File: config.mk
export PLATFORM = ihp-sg13g2
export DESIGN_NAME = rx
export DESIGN_NICKNAME = d
export VERILOG_FILES = /design/src/rtl/rx_pkg.sv /design/src/rtl/sync_2ff.sv /design/src/rtl/rx.sv
export SDC_FILE = /design/constraint.sdc
export NUM_CORES = 1
export LEC_CHECK = 0
export BUFFER_PORTS_ARGS = -buffer_cell sg13g2_buf_4
export CAP_MARGIN = 30
export CORE_UTILIZATION = 56
export CTS_BUF_LIST = sg13g2_buf_8 sg13g2_buf_16
export CTS_CLUSTER_DIAMETER = 120
export DETAILED_ROUTE_END_ITERATION = 10
export MAX_ROUTING_LAYER = Metal4
export PLACE_DENSITY = 0.84
export SYNTH_ARGS = -nofsm -noshare
export SYNTH_HDL_FRONTEND = slang
export SYNTH_SLANG_ARGS = --single-unit
File: constraint.sdc
create_clock -name i_rate -period 1.38 [get_ports i_rate]
set_input_delay 0.138 -clock i_rate [delete_from_list [all_inputs] [get_ports i_rate]]
set_output_delay 0.138 -clock i_rate [all_outputs]
set_load 0.005 [all_outputs]
File: src/rtl/rx_pkg.sv
// Shared UART definitions: default frame geometry and receiver state encoding.
// The transmitter imports the same package so both ends agree on framing.
package rx_pkg;

  localparam int WIDTH_WORD_DEF = 8;
  localparam int BIT_STOP_DEF   = 2;
  localparam int OVERSAMPLE_DEF = 16;

  typedef enum logic [1:0] {
    ST_IDLE  = 2'd0,
    ST_START = 2'd1,
    ST_DATA  = 2'd2,
    ST_STOP  = 2'd3
  } rx_state_e;

  function automatic int max_int(input int a, input int b);
    return (a > b) ? a : b;
  endfunction

  function automatic int cnt_width(input int n);
    return (n > 1) ? $clog2(n) : 1;
  endfunction

endpackage

File: src/rtl/sync_2ff.sv
// Two-flop synchronizer for an asynchronous level; resets to the idle-high value.
module sync_2ff (
  input  logic clk,
  input  logic rst_n,
  input  logic d,
  output logic q
);

  logic meta;

  always_ff @(posedge clk or negedge rst_n) begin
    if (!rst_n) begin
      meta <= 1'b1;
      q    <= 1'b1;
    end else begin
      meta <= d;
      q    <= meta;
    end
  end

endmodule

File: src/rtl/rx.sv
// Oversampling UART receiver: start-bit validation at mid-bit, LSB-first data,
// stop-bit framing check, one-cycle done pulse with held data/error outputs.
module rx
  import rx_pkg::*;
#(
  parameter int WIDTH_WORD_RX = WIDTH_WORD_DEF,
  parameter int CANT_BIT_STOP = BIT_STOP_DEF,
  parameter int OVERSAMPLE    = OVERSAMPLE_DEF
) (
  input  logic                     i_rate,
  input  logic                     i_reset,
  input  logic                     i_bit_rx,
  output logic [WIDTH_WORD_RX-1:0] o_data_out,
  output logic                     o_rx_done,
  output logic                     o_frame_error
);

  localparam int TW       = cnt_width(OVERSAMPLE);
  localparam int BITS_MAX = max_int(WIDTH_WORD_RX, CANT_BIT_STOP);
  localparam int BW       = cnt_width(BITS_MAX);

  localparam logic [TW-1:0] TICK_HALF      = TW'(OVERSAMPLE / 2 - 1);
  localparam logic [TW-1:0] TICK_LAST      = TW'(OVERSAMPLE - 1);
  localparam logic [BW-1:0] BIT_DATA_LAST  = BW'(WIDTH_WORD_RX - 1);
  localparam logic [BW-1:0] BIT_STOP_LAST  = BW'(CANT_BIT_STOP - 1);

  logic line;

  sync_2ff u_sync (
    .clk   (i_rate),
    .rst_n (i_reset),
    .d     (i_bit_rx),
    .q     (line)
  );

  rx_state_e                state_q, state_d;
  logic [TW-1:0]            tick_q, tick_d;
  logic [BW-1:0]            bit_q, bit_d;
  logic [WIDTH_WORD_RX-1:0] shift_q, shift_d;
  logic                     err_q, err_d;
  logic                     armed_q, armed_d;
  logic                     pend_q, pend_d;
  logic [WIDTH_WORD_RX-1:0] data_q, data_d;
  logic                     done_q, done_d;
  logic                     ferr_q, ferr_d;

  always_ff @(posedge i_rate or negedge i_reset) begin
    if (!i_reset) begin
      state_q <= ST_IDLE;
      tick_q  <= '0;
      bit_q   <= '0;
      shift_q <= '0;
      err_q   <= 1'b0;
      armed_q <= 1'b0;
      pend_q  <= 1'b0;
      data_q  <= '0;
      done_q  <= 1'b0;
      ferr_q  <= 1'b0;
    end else begin
      state_q <= state_d;
      tick_q  <= tick_d;
      bit_q   <= bit_d;
      shift_q <= shift_d;
      err_q   <= err_d;
      armed_q <= armed_d;
      pend_q  <= pend_d;
      data_q  <= data_d;
      done_q  <= done_d;
      ferr_q  <= ferr_d;
    end
  end

  always_comb begin
    state_d = state_q;
    tick_d  = tick_q;
    bit_d   = bit_q;
    shift_d = shift_q;
    err_d   = err_q;
    armed_d = armed_q;
    pend_d  = 1'b0;
    data_d  = data_q;
    done_d  = 1'b0;
    ferr_d  = ferr_q;

    // Publish one edge after the last stop sample, independent of the FSM.
    if (pend_q) begin
      data_d = shift_q;
      ferr_d = err_q;
      done_d = 1'b1;
    end

    case (state_q)
      ST_IDLE: begin
        tick_d = '0;
        bit_d  = '0;
        // armed requires the line seen high in idle, so a break cannot retrigger.
        if (line) begin
          armed_d = 1'b1;
        end else if (armed_q) begin
          state_d = ST_START;
          armed_d = 1'b0;
        end
      end
      ST_START: begin
        if (tick_q == TICK_HALF) begin
          tick_d = '0;
          bit_d  = '0;
          if (!line) begin
            state_d = ST_DATA;
            err_d   = 1'b0;
          end else begin
            state_d = ST_IDLE;
          end
        end else begin
          tick_d = tick_q + 1'b1;
        end
      end
      ST_DATA: begin
        if (tick_q == TICK_LAST) begin
          tick_d  = '0;
          shift_d = {line, shift_q[WIDTH_WORD_RX-1:1]};
          if (bit_q == BIT_DATA_LAST) begin
            state_d = ST_STOP;
            bit_d   = '0;
          end else begin
            bit_d = bit_q + 1'b1;
          end
        end else begin
          tick_d = tick_q + 1'b1;
        end
      end
      ST_STOP: begin
        if (tick_q == TICK_LAST) begin
          tick_d = '0;
          if (!line) err_d = 1'b1;
          if (bit_q == BIT_STOP_LAST) begin
            state_d = ST_IDLE;
            bit_d   = '0;
            pend_d  = 1'b1;
          end else begin
            bit_d = bit_q + 1'b1;
          end
        end else begin
          tick_d = tick_q + 1'b1;
        end
      end
      default: state_d = ST_IDLE;
    endcase
  end

  assign o_data_out    = data_q;
  assign o_rx_done     = done_q;
  assign o_frame_error = ferr_q;

endmodule

## Yosys cells after proc, flatten, opt, wreduce, memory -nomap -nowiden

Index checks and enable logic that the tools add are counted.

- Bits in registers: 32
- Input port bits: 3
- Logic and storage cells: 65
- Output and inout port bits: 10

- Equal/unequal tests: 16
- Reduce and logical (&&, ||, !) cells: 7
- Multiplexer cells: 28
- Add/sub/neg operators: 2

Operators with widths:

| cell | number |
|---|---|
| $ne A2 B2 Y1 const B | 9 |
| $mux W2 | 8 |
| $mux W3 | 5 |
| $pmux W3 S4 | 1 |
| $pmux W4 S3 | 1 |
| $mux W1 | 9 |
| $mux W4 | 2 |
| $pmux W2 S4 | 1 |
| $reduce_and A7 Y1 | 1 |
| $reduce_and A5 Y1 | 1 |
| $add A4 B1 Y4 const B | 1 |
| $eq A2 B2 Y1 const B | 2 |
| $eq A4 B3 Y1 const B | 1 |
| $eq A4 B4 Y1 const B | 1 |
| $add A3 B1 Y3 const B | 1 |
| $eq A3 B1 Y1 const B | 1 |
| $eq A3 B3 Y1 const B | 1 |
| $reduce_and A3 Y1 | 1 |
| $eq A2 B1 Y1 const B | 1 |
| $logic_not A2 Y1 | 1 |
| $pmux W1 S2 | 1 |
| $reduce_and A2 Y1 | 1 |
| $reduce_bool A2 Y1 | 1 |
| $reduce_or A2 Y1 | 1 |

## Depth between registers and ports, before layout

Gate-level depths: netlist (run 1).

- Depth after elaboration: 4
- Depth in mapped cells: 5
- Gate-level depth less buffers: 4

## Modules after synthesis

From an unflattened synthesis (run 1), not the netlist that was laid out.

- Cell total of the unflattened synthesis: 108
- Area, all modules: 2413.1 µm²

Modules (own cells, without submodules):

| module | cells each | area each (µm²) | sequential area each (µm²) | instances |
|---|---|---|---|---|
| rx | 104 | 2300.6 | 1469.7 | 1 |
| sync_2ff | 4 | 112.5 | 98.0 | 1 |

## Worst setup path before layout (run 1)

Ideal clock, no wire load.

- Kind: reg-to-reg
- Start: register tick_q[0]
- End: register shift_q[6]
- Setup slack: 0.346 ns
- Clock period less this slack: 1.034 ns
- Data required time: 1.258 ns
- Path buffers: 0
- Cell stages (with the launch flop): 4
- Library setup time: 0.122 ns
- Arrival: 0.913 ns
- Cells stage by stage: dfrbpq_1 > nand3_1 > nor3_2 > mux2_1

- Word-level cells in the longest chain between the ends: 2

RTL lines:

| item | line | text |
|---|---|---|
| start: declaration | rx.sv:37 | `logic [TW-1:0] tick_q, tick_d;` |
| start signal: assignment | rx.sv:61 | `tick_q <= tick_d;` |
| $eq A4 B4 Y1 | rx.sv:119 | `if (tick_q == TICK_LAST) begin` |
| $reduce_and A2 Y1 (no source line) | - |  |
| end signal: assignment | rx.sv:63 | `shift_q <= shift_d;` |
| end: declaration | rx.sv:39 | `logic [WIDTH_WORD_RX-1:0] shift_q, shift_d;` |

No other way between the ends.
A chain may end at the register's enable or synchronous reset.

## Worst setup path after layout (run 1)

Same ends and word-level chain as after synthesis.

==> results of run 1 <==
==> cell type report <==
| type | count | area [um^2] | share of cell area |
|---|---|---|---|
| Sequential cell | 32 | 1570 | 0.553 |
| Multi-Input combinational cell | 69 | 804 | 0.284 |
| Timing Repair Buffer | 20 | 232 | 0.0820 |
| Clock buffer | 9 | 212 | 0.0750 |
| Inverter | 3 | 16.3 | 0.00577 |
==> metrics by stage <==
stage	setup slack (ns)	cell area, um^2	util
after floorplan	0.346	2410	-
after global placement	0.302	2620	0.664
after detailed placement	0.240	2620	0.664
after CTS	0.231	2830	0.717
after global routing	0.138	2830	0.717
final	0.222	2830	0.717
==> final timing paths <==
| path | from | endpoint | slack [ns] | depth (start not counted) |
|---|---|---|---|---|
| worst max register to register | tick_q[0]$_DFF_PN0_ | shift_q[6]$_DFFE_PN0P_ | 0.22 | 4 |
| min in group asynchronous | i_reset | tick_q[2]$_DFF_PN0_ | 0.19 | 1 |
| worst max-delay path | tick_q[0]$_DFF_PN0_ | shift_q[6]$_DFFE_PN0P_ | 0.22 | 4 |
| worst min-delay path | i_bit_rx | u_sync.meta$_DFF_PN1_ | 0.1 | 2 |
| max in group asynchronous | i_reset | o_data_out[3]$_DFFE_PN0P_ | 0.90 | 2 |
| worst min register to register | u_sync.meta$_DFF_PN1_ | u_sync.q$_DFF_PN1_ | 0.20 | 0 |
==> metal layers <==
metal   vias to the layer above  GRT usage  part of all wire  wire length [um]
Metal1                      460          -                 -                 -
Metal2                      369      0.149              0.57              1950
Metal3                       22     0.0795              0.41              1380
Metal4                        0          0             0.023                77
Metal5                        -          -                 0                 0
==> registers in the layout, summed over array words and instances (netlist names), 2 cells and up <==
signal	count
shift_q	8
state_q	2
bit_q	3
o_data_out	8
tick_q	4
==> power by group <==
| group | internal (mW) | switching [mW] |
|---|---|---|
| Combinational | 0.127 | 0.196 |
| Clock | 0.476 | 0.226 |
| Sequential | 1.46 | 0.0979 |
| Total | 2.06 | 0.520 |
==> cells by family after synthesis <==
kind of cell,after synthesis,share of synthesized area
buffers and inverters,6,0.0166
and+or+nand+nor,36,0.132
DFF,32,0.650
AOI/OAI and AO/OA,12,0.0489
xor gates and xnor gates,4,0.0241
muxes,17,0.128
==> cells in the final DEF, fill, tap and decap left out <==
cell type,netlist,routed
sg13g2_dfrbpq_1,32,32
sg13g2_mux2_1,17,17
sg13g2_buf_4,0,12
sg13g2_nor2_1,9,9
sg13g2_nand2_1,9,9
sg13g2_buf_8,0,9
sg13g2_buf_1,2,8
sg13g2_nand3_1,7,7
sg13g2_o21ai_1,5,5
sg13g2_a21oi_1,4,4
sg13g2_inv_1,3,3
sg13g2_xnor2_1,3,3
sg13g2_nand4_1,3,3
sg13g2_nor4_1,2,2
sg13g2_a21o_1,2,2
sg13g2_xor2_1,1,1
sg13g2_and3_1,1,1
sg13g2_nor3_2,1,1
sg13g2_nor3_1,1,1
sg13g2_nand2b_1,1,1
sg13g2_or2_1,1,1
sg13g2_a22oi_1,1,1
sg13g2_or4_1,1,1
==> synthesized netlist by cell type, drive strengths merged <==
library cell / instances
inv: 3
and3: 1
a21oi: 4
o21ai: 5
buf: 3
mux2: 17
a22oi: 1
dfrbpq: 32
nor2: 9
or4: 1
xor2: 1
nand2: 9
or2: 1
xnor2: 3
nand3: 7
nand4: 3
a21o: 2
nor3: 2
nand2b: 1
nor4: 2
==> qor.csv, run 1 <==
stage;metric;value;unit
detailed_routing;avgRoutedWirePerCell;25.7;um
die;core;3950;um^2
pwr;static-leakage-power;92.2;nW
global_route;globalRoute.totalOverflow;0;
detailed_routing;antenna_violating_nets_post_route;0;
timing;finalHoldWorstSlack;0.0989;ns
die;chip_width;101;um
detailed_routing;vias_per_cell;6.40;
detailed_routing;vias;851;
setup_path;critical_path.startpoint_type;flip-flop;
detailed_routing;drc_errors;0;
synth;synth_area;2410;um^2
global_route;grt_first_pass_wirelength;5600;um
clocking;post_cts_hold_buffer_count;0;
setup_path;sequence_of_cells_on_the_critical_path;nand3_1 -> nor3_2 -> buf_1 -> mux2_1;
timing;fmaxAchievable;0.863;GHz
timing;setup-tns-final;0;ns
detailed_routing;drt_pre_antenna_iters;4;
timing;final.setup_skew;0.00151;ns
timing;rsz0062_at_grt;false;
setup_path;critical-path-slowest-cell;sg13g2_nand3_1;
pwr;power_density_normalized_to_cell_area;911;nW/um^2
setup_path;required_time_reported_for_the_critical_path_endpoint;1.42;ns
timing;drv_slew;0;
clocking;cts_setup_buffers;0;
placement;place.port_buffers;12;
synth;syn_inst;107;
detailed_routing;detail_route.iter0.violations;64;
detailed_routing;detail_route.wirelength;3410;um
synth;syn_nets;110;
synth;yosys_register_bits;32;
synth;synth_area_leader_cell;sg13g2_dfrbpq_1;
setup_path;crit_arrival;1.20;ns
layout;area_growth;17.5;%
pwr;post-layout-total-power;2.58;mW
setup_path;crit_fanout;8;
synth;yosys_warnings;1;
clocking;cts_resized;0;
die;rows;16;
timing;finalSetupViolCount;0;
setup_path;critical_path_buf_inv_count;1;
placement;placed_cells;124;
clocking;cts_num_sinks;32;
clocking;numCtsBuffers;9;
timing;post-route-min-period;1.16;ns
layout;layout-drive-gt1-share;0.165;
die;die_height;101;um
clocking;clkTransAtPathRegs;0.02;ns
global_route;first_global_vias;879;
clocking;clock_tree_from_tritoncts;built;
placement;place_hpwl;2530;um
global_route;grt_usage;0.0765;
timing;worstMarginPinSlew;0.239;ns
clocking;clk-insertion-delay-late;0.16;ns
setup_path;critPathCaptureType;flip-flop;
setup_path;critical_path_class;reg -> reg;
die;io_pins;13;
clocking;cts.path.max_buffers;2;
clocking;htree_levels;3;
die;tap-cell-count;0;
layout;num_antenna_cells;0;
layout;final.fill_count;158;
worst_hold_path;worst_hold_path_type;in -> reg;
die;die_area;10100;um^2
synth;synth_top_cell_area_share;0.650;
pwr;worst_ir_drop_vdd;8160;uV
global_route;antenna_violations_before_repair;0;
synth;avgSynthCellArea;22.5;um^2
clocking;cts_root_buf;sg13g2_buf_8;
setup_path;worst_path_largest_cell_delay;0.24;ns
timing;fanout_violations;0;
synth;synth.yosys.seq_area_share;0.650;
layout;nets;138;
synth;yosys-top-cells-area;sg13g2_dfrbpq_1 (65%), sg13g2_mux2_1 (13%), sg13g2_nand2_1 (2.7%);
synth;ys_types;22;
timing;fin_crit_sh;0.839;
flow_run;max_cap_violations;0;
global_route;pin_count_of_the_biggest_net_entering_global_routing;9;
timing;relSlewSlack;0.905;
layout;fin_cells;133;
setup_path;timing.critical_path.max_delay_family;simple AND/OR/NAND/NOR gates;
run_status;status;complete, no violations;
placement;place_congestion;0.561;
timing;timing_hold_violations_final;0;
die;start_util;0.611;
(Power assumes the default switching activity.)
==> run 2: changes to the inputs <==
--- a/config.mk
+++ b/config.mk
@@ -5,14 +5,15 @@
 export SDC_FILE = /design/constraint.sdc
 export NUM_CORES = 1
 export LEC_CHECK = 0
+export ABC_AREA = 1
 export BUFFER_PORTS_ARGS = -buffer_cell sg13g2_buf_4
 export CAP_MARGIN = 30
-export CORE_UTILIZATION = 56
+export CORE_UTILIZATION = 57
 export CTS_BUF_LIST = sg13g2_buf_8 sg13g2_buf_16
 export CTS_CLUSTER_DIAMETER = 120
 export DETAILED_ROUTE_END_ITERATION = 10
 export MAX_ROUTING_LAYER = Metal4
-export PLACE_DENSITY = 0.84
+export PLACE_DENSITY = 0.85
 export SYNTH_ARGS = -nofsm -noshare
 export SYNTH_HDL_FRONTEND = slang
 export SYNTH_SLANG_ARGS = --single-unit
==> constraint.sdc (replaced) <==
create_clock -name i_rate -period 1.1 [get_ports i_rate]
set_input_delay 0.11 -clock i_rate [delete_from_list [all_inputs] [get_ports i_rate]]
set_output_delay 0.11 -clock i_rate [all_outputs]
set_load 0.005 [all_outputs]
==> qor.csv, run 2 <==
stage;metric;value;unit;change
layout;num_antenna_cells;0;;unchanged
placement;place_congestion;0.560;;-0.12%
die;core;3920;um^2;-0.74%
clocking;cts_num_sinks;32;;unchanged
global_route;pin_count_of_the_biggest_net_entering_global_routing;9;;unchanged
detailed_routing;avgRoutedWirePerCell;20.4;um;-20%
layout;area_growth;17.1;%;
synth;syn_inst;130;;+21%
die;chip_width;101;um;-0.11%
placement;placement.setup.worst_slack;0.101;ns;-0.139 ns
global_route;globalRoute.totalOverflow;0;;unchanged
layout;seq_area;1570;um^2;unchanged
timing;final_worst_setup_slack;0.0669;ns;-0.155 ns
die;rows;16;;unchanged
synth;synth_top_cells_by_count;sg13g2_dfrbpq_1 (32), sg13g2_nand2_1 (22), sg13g2_nor2_1 (15);;
synth;synth_area;2450;um^2;+1.4%
clocking;clk-insertion-delay-late;0.16;ns;about the same
pwr;static-leakage-power;88.2;nW;-4.3%
clocking;post_cts_hold_buffer_count;0;;unchanged
detailed_routing;vias;916;;+7.6%
layout;nets;163;;+18%
die;io_pins;13;;unchanged
timing;fin_crit_sh;0.939;;+0.0997
pwr;worst_ir_drop_vdd;11000;uV;+34%
detailed_routing;drc_errors;0;;unchanged
synth;synth_top_cell_area_share;0.641;;-0.00917
setup_path;critical_path_class;reg -> reg;;
layout;final.fill_count;160;;+1.3%
timing;timing_hold_violations_final;0;;unchanged
timing;drv_slew;0;;unchanged
synth;avgSynthCellArea;18.8;um^2;-17%
setup_path;worst_r2r_startpoint;state_q[1]$_DFFE_PN0P_;;
clocking;cts_setup_buffers;0;;unchanged
pwr;post-layout-total-power;3.11;mW;+20%
placement;place_hpwl;2430;um;-3.9%
detailed_routing;drt_pre_antenna_iters;4;;unchanged
clocking;clkTransAtPathRegs;0.03;ns;about the same
placement;place.port_buffers;12;;unchanged
clocking;cts.path.max_buffers;2;;unchanged
timing;setup-tns-final;0;ns;unchanged
die;tap-cell-count;0;;unchanged
synth;yosys_register_bits;32;;unchanged
synth;syn_nets;133;;+21%
synth;yosys_warnings;1;;unchanged
setup_path;r2r.worst_path.cells;5;;+1
synth;synth.yosys.seq_area_share;0.641;;-0.00917
timing;relSlewSlack;0.916;;+0.0111
die;die_height;101;um;-0.11%
global_route;grt_usage;0.0714;;-0.00507
synth;synth_area_leader_cell;sg13g2_dfrbpq_1;;
setup_path;critical_path.startpoint_type;flip-flop;;
clocking;cts_resized;0;;unchanged
global_route;first_global_vias;938;;+6.7%
timing;post-route-min-period;1.03;ns;-0.125 ns
detailed_routing;vias_per_cell;5.80;;-9.4%
layout;fin_util;0.731;;+0.0132
layout;multi_input_comb_area;767;um^2;-4.5%
pwr;power_density_normalized_to_cell_area;1090;nW/um^2;+19%
detailed_routing;antenna_violating_nets_post_route;0;;unchanged
detailed_routing;detail_route.iter0.violations;59;;-7.8%
setup_path;crit_fanout;8;;unchanged
die;die_area;10100;um^2;-0.23%
setup_path;worst-r2r-setup-slack;0.07;ns;-0.15 ns
timing;final.setup_skew;0.00263;ns;+0.00112 ns
global_route;antenna_violations_before_repair;0;;unchanged
synth;yosys-top-cells-area;sg13g2_dfrbpq_1 (64%), sg13g2_nand2_1 (6.5%), sg13g2_nor2_1 (4.5%);;
setup_path;crit_start;state_q[1]$_DFFE_PN0P_;;
global_route;grt_first_pass_wirelength;5430;um;-3.1%
layout;final_common_cell;sg13g2_dfrbpq_1;;
setup_path;worstSetupEndpoint;shift_q[4]$_DFFE_PN0P_;;
timing;fmaxAchievable;0.968;GHz;+12%
clocking;numCtsBuffers;9;;unchanged
placement;placed_cells;148;;+19%
synth;postSynth.topFlopCell;sg13g2_dfrbpq_1;;
setup_path;critPathCaptureType;flip-flop;;
timing;rsz0062_at_grt;false;;
flow_run;max_cap_violations;0;;unchanged
layout;layout_common_cells;sg13g2_dfrbpq_1 (32), sg13g2_nand2_1 (22), sg13g2_nor2_1 (15);;
run_status;status;complete, no violations;;
setup_path;reg2reg_end;shift_q[4]$_DFFE_PN0P_;;
synth;synthMostInstantiatedCell;sg13g2_dfrbpq_1;;
die;start_util;0.624;;+0.0133
setup_path;required_time_reported_for_the_critical_path_endpoint;1.13;ns;-0.29 ns
layout;fin_cells;158;;+19%
layout;layout-drive-gt1-share;0.184;;+0.0181
synth;ys_types;20;;-9.1%
clocking;cts_root_buf;sg13g2_buf_8;;
clocking;htree_levels;3;;unchanged
worst_hold_path;worst_hold_path_type;in -> reg;;
clocking;clock_tree_from_tritoncts;built;;
detailed_routing;detail_route.wirelength;3230;um;-5.5%
timing;fanout_violations;0;;unchanged
timing;worstMarginPinSlew;0.211;ns;-0.0279 ns
setup_path;crit_arrival;1.06;ns;-0.14 ns
timing;finalSetupViolCount;0;;unchanged
[run 2: changes by cell type in the layout (fill, tap and decap cells not counted), moves of 3 or more]
cell,previous run,this run
sg13g2_nand4_1,3,0
sg13g2_o21ai_1,5,8
sg13g2_a21oi_1,4,12
sg13g2_nand2_1,9,22
sg13g2_nor2_2,0,3
sg13g2_nor2_1,9,15
sg13g2_inv_1,3,12
sg13g2_mux2_1,17,6
[run 2: power breakdown]
group | switching [mW] | internal, mW
clock | 0.293 | 0.598
combinational | 0.229 | 0.143
sequential | 0.0751 | 1.77
total | 0.597 | 2.51
[run 2: area by class of cell]
cell class | instances | share of cell area
clock buffer | 9 | 0.0741
inverter | 12 | 0.0228
multi-input combinational | 83 | 0.268
sequential | 32 | 0.548
timing repair buffer | 22 | 0.0875
[run 2: cells by family (layout without fill, tap and decap cells)]
logic type	count (synthesis)	in the layout	synth area share
DFF	32	32	0.641
AOI/OAI and AO/OA	21	21	0.0794
and+or+nand+nor	55	55	0.184
xor gates and xnor gates	1	1	0.00593
buffers and inverters	15	43	0.0453
muxes	6	6	0.0445
[run 2: how the worst min path moves through the flow]
stage	start	endpoint	slack (ns)	cells after the start
floorplan	i_bit_rx	u_sync.meta$_DFF_PN1_	0.16	1
global placement	u_sync.meta$_DFF_PN1_	u_sync.q$_DFF_PN1_	0.18	0
detailed placement	u_sync.meta$_DFF_PN1_	u_sync.q$_DFF_PN1_	0.19	0
CTS	i_bit_rx	u_sync.meta$_DFF_PN1_	0.06	2
global route	i_bit_rx	u_sync.meta$_DFF_PN1_	0.06	2
finish	i_bit_rx	u_sync.meta$_DFF_PN1_	0.06	2
[run 2: critical path, stage by stage (launching register included)]
cell             delay [ns]
sg13g2_dfrbpq_1        0.23
sg13g2_inv_1           0.09
sg13g2_nor2_1          0.15
sg13g2_nand2_2         0.15
sg13g2_buf_1           0.16
sg13g2_o21ai_1         0.11
[run 2: metrics by stage]
stage	hold slack, ns	area [um^2]
CTS	0.0609	2860
finish	0.0639	2860
global placement	0.184	2640
floorplan	0.161	2450
detailed placement	0.186	2640
global route	0.0559	2860
[run 2: routing by layer]
| layer | GRT usage | vias to the layer above | routed length, um |
|---|---|---|---|
| Metal1 | - | 509 | - |
| Metal2 | 0.143 | 398 | 1810 |
| Metal3 | 0.0716 | 9 | 1380 |
| Metal4 | 0 | 0 | 40 |
| Metal5 | - | - | 0 |
